## config.mk

```make
export PLATFORM = asap7
export DESIGN_NAME = dp_reader_flat
export DESIGN_NICKNAME = d
export VERILOG_FILES = /design/src/rtl/dp_pkg.sv /design/src/rtl/dp_reader_if.sv /design/src/rtl/dp_reader.sv /design/src/flat_wrapper.sv
export SDC_FILE = /design/constraint.sdc
export NUM_CORES = 1
export LEC_CHECK = 0
export BUFFER_PORTS_ARGS = -buffer_cell BUFx2_ASAP7_75t_R
export CAP_MARGIN = 0
export CORE_AREA = 2 2 8.4 8.6
export CORNER = BC
export DETAILED_ROUTE_END_ITERATION = 7
export DIE_AREA = 0 0 10.4 10.6
export HOLD_SLACK_MARGIN = 15.0
export PLACE_DENSITY = 0.78
export SYNTH_ARGS = -nofsm -noshare
export SYNTH_HDL_FRONTEND = slang
export SYNTH_SLANG_ARGS = --single-unit
```

## constraint.sdc

```tcl
# times in ps, capacitances in fF
create_clock -name clk -period 235 [get_ports clk]
set_clock_uncertainty 15 [all_clocks]
set_input_delay 23.5 -clock clk [delete_from_list [all_inputs] [get_ports clk]]
set_output_delay 23.5 -clock clk [all_outputs]
set_load 2 [all_outputs]
```

## src/rtl/dp_pkg.sv

```systemverilog
// Shared definitions for the dp buffer and its port-B reader.
// Contents: default data/address widths and the reader FSM state encoding.
package dp_pkg;

  localparam int DP_DATA_W = 8;
  localparam int DP_ADDR_W = 4;

  typedef enum logic [2:0] {
    IDLE    = 3'd0,
    LOAD    = 3'd1,
    CAPT    = 3'd2,
    PRESENT = 3'd3,
    ADV     = 3'd4,
    DONE    = 3'd5
  } state_t;

endpackage

```

## src/rtl/dp_reader_if.sv

```systemverilog
// Valid/ready word stream leaving the dp port-B reader.
//   data_out   : read word (source -> sink)
//   data_valid : data_out holds an unconsumed word (source -> sink)
//   data_ready : sink accepts when data_valid && data_ready (sink -> source)
// Modports: master = stream source (the reader), slave = consumer.
interface dp_reader_if #(
  parameter int DATA_W = 8
);

  logic [DATA_W-1:0] data_out;
  logic              data_valid;
  logic              data_ready;

  modport master (
    output data_out,
    output data_valid,
    input  data_ready
  );

  modport slave (
    input  data_out,
    input  data_valid,
    output data_ready
  );

endinterface

```

## src/rtl/dp_reader.sv

```systemverilog
// Port-B drain controller for the dp dual-port buffer.
// After start, reads num_words consecutive words from the current port-B
// address by sequencing WEB (load dp output register) and incB (advance
// dp pointer), and offers each word on a valid/ready stream.
// Ports:
//   clk, rst   : clock, asynchronous active-high reset (shared with dp)
//   start      : one-cycle request, only honoured in IDLE
//   num_words  : word count 0..2**ADDR_W, captured on start accept
//   outB       : dp port-B read data, valid the cycle after WEB
//   WEB, incB  : dp port-B controls, never asserted together
//   rd_addr    : mirror of the dp port-B address (wraps)
//   busy       : high in every state except IDLE
//   done       : one-cycle pulse when the transfer completes
//   strm       : data_out / data_valid / data_ready stream (master side)
module dp_reader
  import dp_pkg::*;
#(
  parameter int DATA_W = DP_DATA_W,
  parameter int ADDR_W = DP_ADDR_W
) (
  input  logic              clk,
  input  logic              rst,
  input  logic              start,
  input  logic [ADDR_W:0]   num_words,
  input  logic [DATA_W-1:0] outB,
  output logic              WEB,
  output logic              incB,
  output logic [ADDR_W-1:0] rd_addr,
  output logic              busy,
  output logic              done,
  dp_reader_if.master       strm
);

  state_t          state;
  logic [ADDR_W:0] remaining;

  // Every output is loaded together with the state it belongs to, so all
  // outputs are flops and data_ready never reaches WEB/incB combinationally.
  always_ff @(posedge clk or posedge rst) begin
    if (rst) begin
      state           <= IDLE;
      WEB             <= 1'b0;
      incB            <= 1'b0;
      rd_addr         <= '0;
      busy            <= 1'b0;
      done            <= 1'b0;
      remaining       <= '0;
      strm.data_out   <= '0;
      strm.data_valid <= 1'b0;
    end else begin
      WEB  <= 1'b0;
      incB <= 1'b0;
      done <= 1'b0;
      case (state)
        IDLE: begin
          if (start) begin
            busy <= 1'b1;
            if (num_words == '0) begin
              state <= DONE;
              done  <= 1'b1;
            end else begin
              remaining <= num_words;
              state     <= LOAD;
              WEB       <= 1'b1;
            end
          end
        end
        LOAD: begin
          state <= CAPT;
        end
        CAPT: begin
          strm.data_out   <= outB;
          strm.data_valid <= 1'b1;
          state           <= PRESENT;
        end
        PRESENT: begin
          // data_valid is known high here, so ready alone completes the handshake
          if (strm.data_ready) begin
            strm.data_valid <= 1'b0;
            incB            <= 1'b1;
            state           <= ADV;
          end
        end
        ADV: begin
          rd_addr   <= rd_addr + ADDR_W'(1);
          remaining <= remaining - (ADDR_W+1)'(1);
          if (remaining == (ADDR_W+1)'(1)) begin
            state <= DONE;
            done  <= 1'b1;
          end else begin
            state <= LOAD;
            WEB   <= 1'b1;
          end
        end
        DONE: begin
          state <= IDLE;
          busy  <= 1'b0;
        end
        default: begin
          state           <= IDLE;
          busy            <= 1'b0;
          strm.data_valid <= 1'b0;
        end
      endcase
    end
  end

endmodule

```

## src/flat_wrapper.sv

```systemverilog
// flat-port wrapper written by rule: the top's interface ports become plain ports
module dp_reader_flat import dp_pkg::*;
#(
  parameter int DATA_W = DP_DATA_W,
  parameter int ADDR_W = DP_ADDR_W
)
  (clk, rst, start, num_words, outB, WEB, incB, rd_addr, busy, done, strm_data_out, strm_data_valid, strm_data_ready);
  dp_reader_if #(.DATA_W(DATA_W)) strm_i ();
  input  logic clk;
  input  logic rst;
  input  logic start;
  input  logic [ADDR_W:0] num_words;
  input  logic [DATA_W-1:0] outB;
  output logic WEB;
  output logic incB;
  output logic [ADDR_W-1:0] rd_addr;
  output logic busy;
  output logic done;
  output wire logic [$bits(strm_i.data_out)-1:0] strm_data_out;
  output wire logic [$bits(strm_i.data_valid)-1:0] strm_data_valid;
  input wire logic [$bits(strm_i.data_ready)-1:0] strm_data_ready;
  assign strm_data_out = strm_i.data_out;
  assign strm_data_valid = strm_i.data_valid;
  assign strm_i.data_ready = strm_data_ready;
  dp_reader #(.DATA_W(DATA_W), .ADDR_W(ADDR_W)) u_core (.clk(clk), .rst(rst), .start(start), .num_words(num_words), .outB(outB), .WEB(WEB), .incB(incB), .rd_addr(rd_addr), .busy(busy), .done(done), .strm(strm_i));
endmodule
```

==> impl_metrics.toml, run 1 <==
[critical_path]
arrival_ps = 215
critPathBufInv = 3
cp_max_fo = 17
path_class = "reg2reg"
critPathTopFamily = "flip-flops"
cp-end-kind = "register"
worst_ep_required_time_ps = 250
critical-path-slowest-cell = "DFFASRHQNx1"
cp_cell_sequence = "INVx1 > OR3x1 > BUFx3 > NAND2x1 > OA21x2 > BUFx2"
cp_slowest_stage_delay_ps = 62
critPathLaunchType = "register"

[timing]
finalSetupViolations = 0
fin_crit_ps = 200
relSlewSlack_pct = 51.9
holdWs_ps = 16.3
hold_violations = 0
fin_setup_tns_ps = 0
tightest_slew_ps = 154
slew_violations = 0
timing.final.crit_share_pct = 85.1
timing.fmax_mhz = 5000
rsz0062_at_grt = "no"

[logic_synthesis]
yosys.area.top_type_share_pct = 48.8
yosys-top-cells-area = "DFFASRHQNx1, OA21x2, INVx1"
synth_area_sq_um = 19.4
synth_compound_area_share_pct = 19.7
yosys.area.top_type = "DFFASRHQNx1"
ys_warn_count = 1
ys_seq_area_share_pct = 48.8
synthDistinctLibCells = 28
synth_comb_area_leader = "compound AO/OA/AOI/OAI gates"
yosys.area_share.simple_pct = 16.5
ys_seq_elements = 25
syn_inst = 134
synthAdderAreaFrac_pct = 0
synth_xor_xnor_area_share_pct = 3.30
syn_avg_cell_area_sq_um = 0.145

[die]
die_y_um = 10.6
dieArea_sq_um = 110
row_count = 23
ioPinCount = 34
die_w_um = 10.4
start_util_pct = 49.5
coreArea_sq_um = 39.2

[clock_tree]
cts_tree = "done"
cts_buffers = 3
clockBufferDepth = 2
ctsHoldBuffers = 42
clk_latency_ps = 39
cts_root_buffer = "BUFx2"
post-cts-setup-buffers = 0
clock-sinks = 25
path_clk_slew_ps = 35
cts.repair.resized = 0
htree_levels = 1

[drt]
wl_m4_um = 38
wl_m2_um = 149
routedWlPerCell_um = 1.57
num_vias = 1590
drcViolationCount = 0
wl_m3_um = 232
firstDrtPassIters = 4
drt_iter0_drc = 59
wirelength_um = 444
vias_per_cell = 5.62
drtAntennaViolNets = 0

[power]
irDropWorstVdd_uv = 8130
powerDensity_nw_per_um2 = 30600
leakage_nw = 12.9

[outcome]
status = "finished clean"

[place]
dpl.hpwl_um = 316
io_buffers = 33
place_congestion = 0.516

[global_route]
grt_pass1_wl_um = 707
grt_max_degree = 26
grt_pass1_vias = 1535
grt_use_total_pct = 4.85
use_m3_pct = 10.7
m2_usage_pct = 8.96
top_usage_layer = "M3"
m4_usage_pct = 1.66
globalRouteOverflowTotal = 0

[job]
drv_cap = 0

[final_layout]
syn2layout_area_growth_pct = 39.7
fin_nets = 255
drive_gt1_share_pct = 46.0
fillerInstances = 203
antenna_cells = 0

[worst_hold_path]
hp-class = "in2async"
-- power by group --
part           internal, mW  total, mW  switching [mW]
registers             0.254      0.323          0.0692
logic                 0.226      0.435           0.209
clock network        0.0206     0.0731          0.0525
total                 0.501      0.831           0.331
-- worst reg2reg max path: stages, from the launching register on --
cell and delay (ps):
DFFASRHQNx1 62, INVx1 17, OR3x1 23, BUFx3 26, NAND2x1 17, OA21x2 17
BUFx2 13
-- per-stage QoR --
stage                     total power, mW  utilization (%)  setup slack (ps)  cells  cell area, sq um
after floorplan                     0.656                -              58.1    158              20.5
after global placement              0.698             60.0              51.4    234              23.5
after detailed placement            0.707             60.0              48.2    234              23.5
after CTS                           0.828             68.6              38.7    280              26.9
after global routing                0.860             69.2              31.1    283              27.1
final                               0.831             69.2              34.9    283              27.1
-- Yosys cell counts --
| cell | n |
|---|---|
| DFFASRHQNx1 | 25 |
| OAI21x1 | 5 |
| AND4x1 | 2 |
| NOR2x1 | 3 |
| OR3x1 | 4 |
| OR2x2 | 1 |
| TIEHIx1 | 1 |
| OA22x2 | 1 |
| AOI211x1 | 1 |
| OR5x1 | 1 |
| INVx1 | 29 |
| OA211x2 | 1 |
| AND3x1 | 6 |
| OA21x2 | 13 |
| NAND2x1 | 12 |
| OR4x1 | 2 |
| XNOR2x2 | 4 |
| AO21x1 | 4 |
| AO32x1 | 4 |
| BUFx12f | 1 |
| AND2x2 | 3 |
| AOI22x1 | 1 |
| AO22x1 | 2 |
| BUFx6f | 4 |
| AOI21x1 | 1 |
| AND2x4 | 1 |
| INVx5 | 1 |
| OAI22x1 | 1 |
-- layout make-up --
class | instances | area [sq um] | share of cell area, %
tie | 25 | 1.09 | 4.03
timing repair buffer | 80 | 5.86 | 21.6
clock inverter | 1 | 0.0875 | 0.322
tap | 46 | 1.34 | 4.94
sequential | 25 | 9.48 | 34.9
clock buffer | 3 | 0.219 | 0.806
multi-input combinational | 73 | 7.68 | 28.3
inverter | 30 | 1.37 | 5.05
-- cells by family (layout without fill, tap and decap cells) --
logic type | Yosys count | in the layout
AND/OR/NAND/NOR | 35 | 35
buffers and inverters | 35 | 114
AO/OA/AOI/OAI | 34 | 34
flip-flops | 25 | 25
XOR/XNOR | 4 | 4
other | 1 | 25
-- cells in the final DEF, fill, tap and decap left out, types with 2 or more instances in the layout --
master       count
AND2x2           3
AND3x1           6
AND4x1           2
AO21x1           4
AO22x1           2
AO32x1           4
BUFx2           81
BUFx3            2
DFFASRHQNx1     25
INVx1           29
NAND2x1         12
NOR2x1           3
OA21x2          13
OAI21x1          5
OR3x1            4
OR4x1            2
TIEHIx1         25
XNOR2x2          4
-- state kept, by name, indices dropped and copies added, names as in the netlist --
signal                  cells
u_core.WEB                  1
u_core.busy                 1
u_core.done                 1
u_core.incB                 1
u_core.rd_addr              4
u_core.remaining            5
u_core.state                3
u_core.strm.data_out        8
u_core.strm.data_valid      1
-- path summary, 6_finish.rpt --
path,start,endpoint,slack [ps],depth (start not counted)
max in group asynchronous,rst,u_core.remaining[3],164,3
min in group clk,outB[6],u_core.strm.data_out[6],17,5
hold reg to reg,u_core.strm.data_valid,u_core.strm.data_valid,23,1
setup / recovery,u_core.state[0],u_core.strm.data_out[4],35,6
hold / removal,rst,u_core.done,16,3
setup reg to reg,u_core.state[0],u_core.strm.data_out[4],35,6
-- metal layers --
metal  share of wire, %  vias up
M1                    -      616
M2                   34      848
M3                   52      101
M4                  8.6       25
M5                  5.0        0
M6                    0        0
M7                    0        -
(Power assumes the default switching activity.)
==> inputs of run 2 (changes only) <==
- CORE_AREA: 2 2 8.4 8.6 -> 2 2 8.1 8.3
- DIE_AREA: 0 0 10.4 10.6 -> 0 0 10.1 10.3
- PLACE_DENSITY: 0.78 -> 0.84
==> run 2 against run 1 <==
- clock power grew 30%
- combinational power is essentially flat
- routed wire length shrank 1.6%
- largest power group unchanged
- core utilization grew 5.8 points
- highest routed layer unchanged
- worst setup slack gained 0.44 ps
- non-clock buffer count shrank 4
- via count grew 0.25%
- sequential power is essentially flat
- sequential share of layout area grew 0.26 points
==> impl_metrics.toml, run 2 (synthesis results as in run 1) <==
[outcome]
status = "finished clean"

[clock_tree]
clockBufferDepth = 2
post-cts-setup-buffers = 0
path_clk_slew_ps = 32
htree_levels = 1
cts.repair.resized = 0
cts_buffers = 3
clock-sinks = 25
ctsHoldBuffers = 40
cts_tree = "done"
clk_latency_ps = 38
cts_root_buffer = "BUFx2"

[die]
die_y_um = 10.3
coreArea_sq_um = 35.9
dieArea_sq_um = 104
ioPinCount = 34
row_count = 22
die_w_um = 10.1
start_util_pct = 54.1

[final_layout]
layout_common_cells = "BUFx2, INVx1, DFFASRHQNx1, TIEHIx1, OA21x2"
finalNonFillerCells = 277
final_common_cell = "BUFx2"
syn2layout_area_growth_pct = 38.7
fin_area_sq_um = 26.9
top_register = "u_core.strm.data_out"
utilization_pct = 75.0
fin_nets = 251
fillerInstances = 181
top_regs = "u_core.strm.data_out: 8 flops, u_core.remaining: 5 flops, u_core.rd_addr: 4 flops"
largest_register_ffs = 8
drive_gt1_share_pct = 45.1
antenna_cells = 0

[timing]
hold_violations = 0
rsz0062_at_grt = "no"
timing.final.crit_share_pct = 84.9
tightest_slew_ps = 154
fin_setup_tns_ps = 0
relSlewSlack_pct = 52.0
slew_violations = 0
finalSetupViolations = 0
setup_slack_ps = 35.4
fin_crit_ps = 200
timing.fmax_mhz = 5010
holdWs_ps = 17.4

[drt]
drt_iter0_drc = 33
drcViolationCount = 0
wirelength_um = 437
wl_m4_um = 43
wl_m2_um = 142
drtAntennaViolNets = 0
wl_m3_um = 230
routedWlPerCell_um = 1.58
vias_per_cell = 5.75
num_vias = 1594
firstDrtPassIters = 4

[critical_path]
cp_max_fo = 17
crit-reg2reg-launch = "u_core.state[0]"
reg2reg_to = "u_core.strm.data_out[7]"
rr_worst_depth = 6
worst_ep_required_time_ps = 249
cp-end-kind = "register"
cp_cell_sequence = "INVx1 > OR3x1 > BUFx3 > NAND2x1 > OA21x2 > BUFx2"
cp_slowest_stage_delay_ps = 62
critPathLaunchType = "register"
critPathTopFamily = "flip-flops"
critical-path-slowest-cell = "DFFASRHQNx1"
startpoint = "u_core.state[0]"
path_class = "reg2reg"
r2r_slack_ps = 35
critPathBufInv = 3
arrival_ps = 213

[global_route]
globalRouteOverflowTotal = 0
grt_pass1_wl_um = 717
grt_use_total_pct = 5.17
grt_max_degree = 26
grt_pass1_vias = 1586

[power]
p_seq_share_pct = 38.1
switching_share_pct = 38.4
total_power_mw = 0.854
irDropWorstVdd_uv = 7320
leakage_nw = 12.9
clockPowerShare_pct = 11.1
p_comb_share_pct = 50.8
net-switching-power_mw = 0.328
powerDensity_nw_per_um2 = 31700
p_int_mw = 0.526

[job]
drv_cap = 0

[place]
io_buffers = 33
placed_area_sq_um = 23.5
dpl.hpwl_um = 315
place_congestion = 0.494
place_ws_ps = 47.6
dp.cells = 232

[worst_hold_path]
hp-class = "in2async"
## run 2: cell type report
class                   count  area (sq um)  share of cell area, %
clock buffers               4         0.452                   1.68
inverters                  30          1.37                   5.09
multi-input cells          73          7.68                   28.5
flip-flops and latches     25          9.48                   35.2
well taps                  44          1.28                   4.76
tie cells                  25          1.09                   4.06
repair buffers             76          5.57                   20.7
## run 2: worst register-to-register path: cells and delay by family (launching register included)
kind	cells	stage delay, ps
AND/OR/NAND/NOR	2	40
flip-flops	1	62
buffers and inverters	3	56
AO/OA/AOI/OAI	1	17
## run 2: worst max path at each step
stage                                   end  depth (start not counted)
finish              u_core.strm.data_out[7]                          6
global route        u_core.strm.data_out[3]                          6
CTS                 u_core.strm.data_out[7]                          6
detailed placement      u_core.remaining[1]                          4
global placement        u_core.remaining[1]                          4
floorplan           u_core.strm.data_out[7]                          6
## run 2: layer usage
metal  global-route usage, %  share of wire, %  vias to the layer above
M1                         -                 -                      608
M2                      10.2                32                      835
M3                      11.0                53                      124
M4                      1.82               9.8                       27
M5                      1.91               4.6                        0
M6                         0                 0                        0
M7                         0                 0                        -
## run 2: power groups by stage
stage	clock [mW]	combinational [mW]	sequential, mW
after floorplan	0	0.345	0.311
after global placement	0	0.371	0.325
after detailed placement	0	0.376	0.328
after CTS	0.0960	0.429	0.323
after global routing	0.100	0.453	0.328
final	0.0951	0.434	0.325
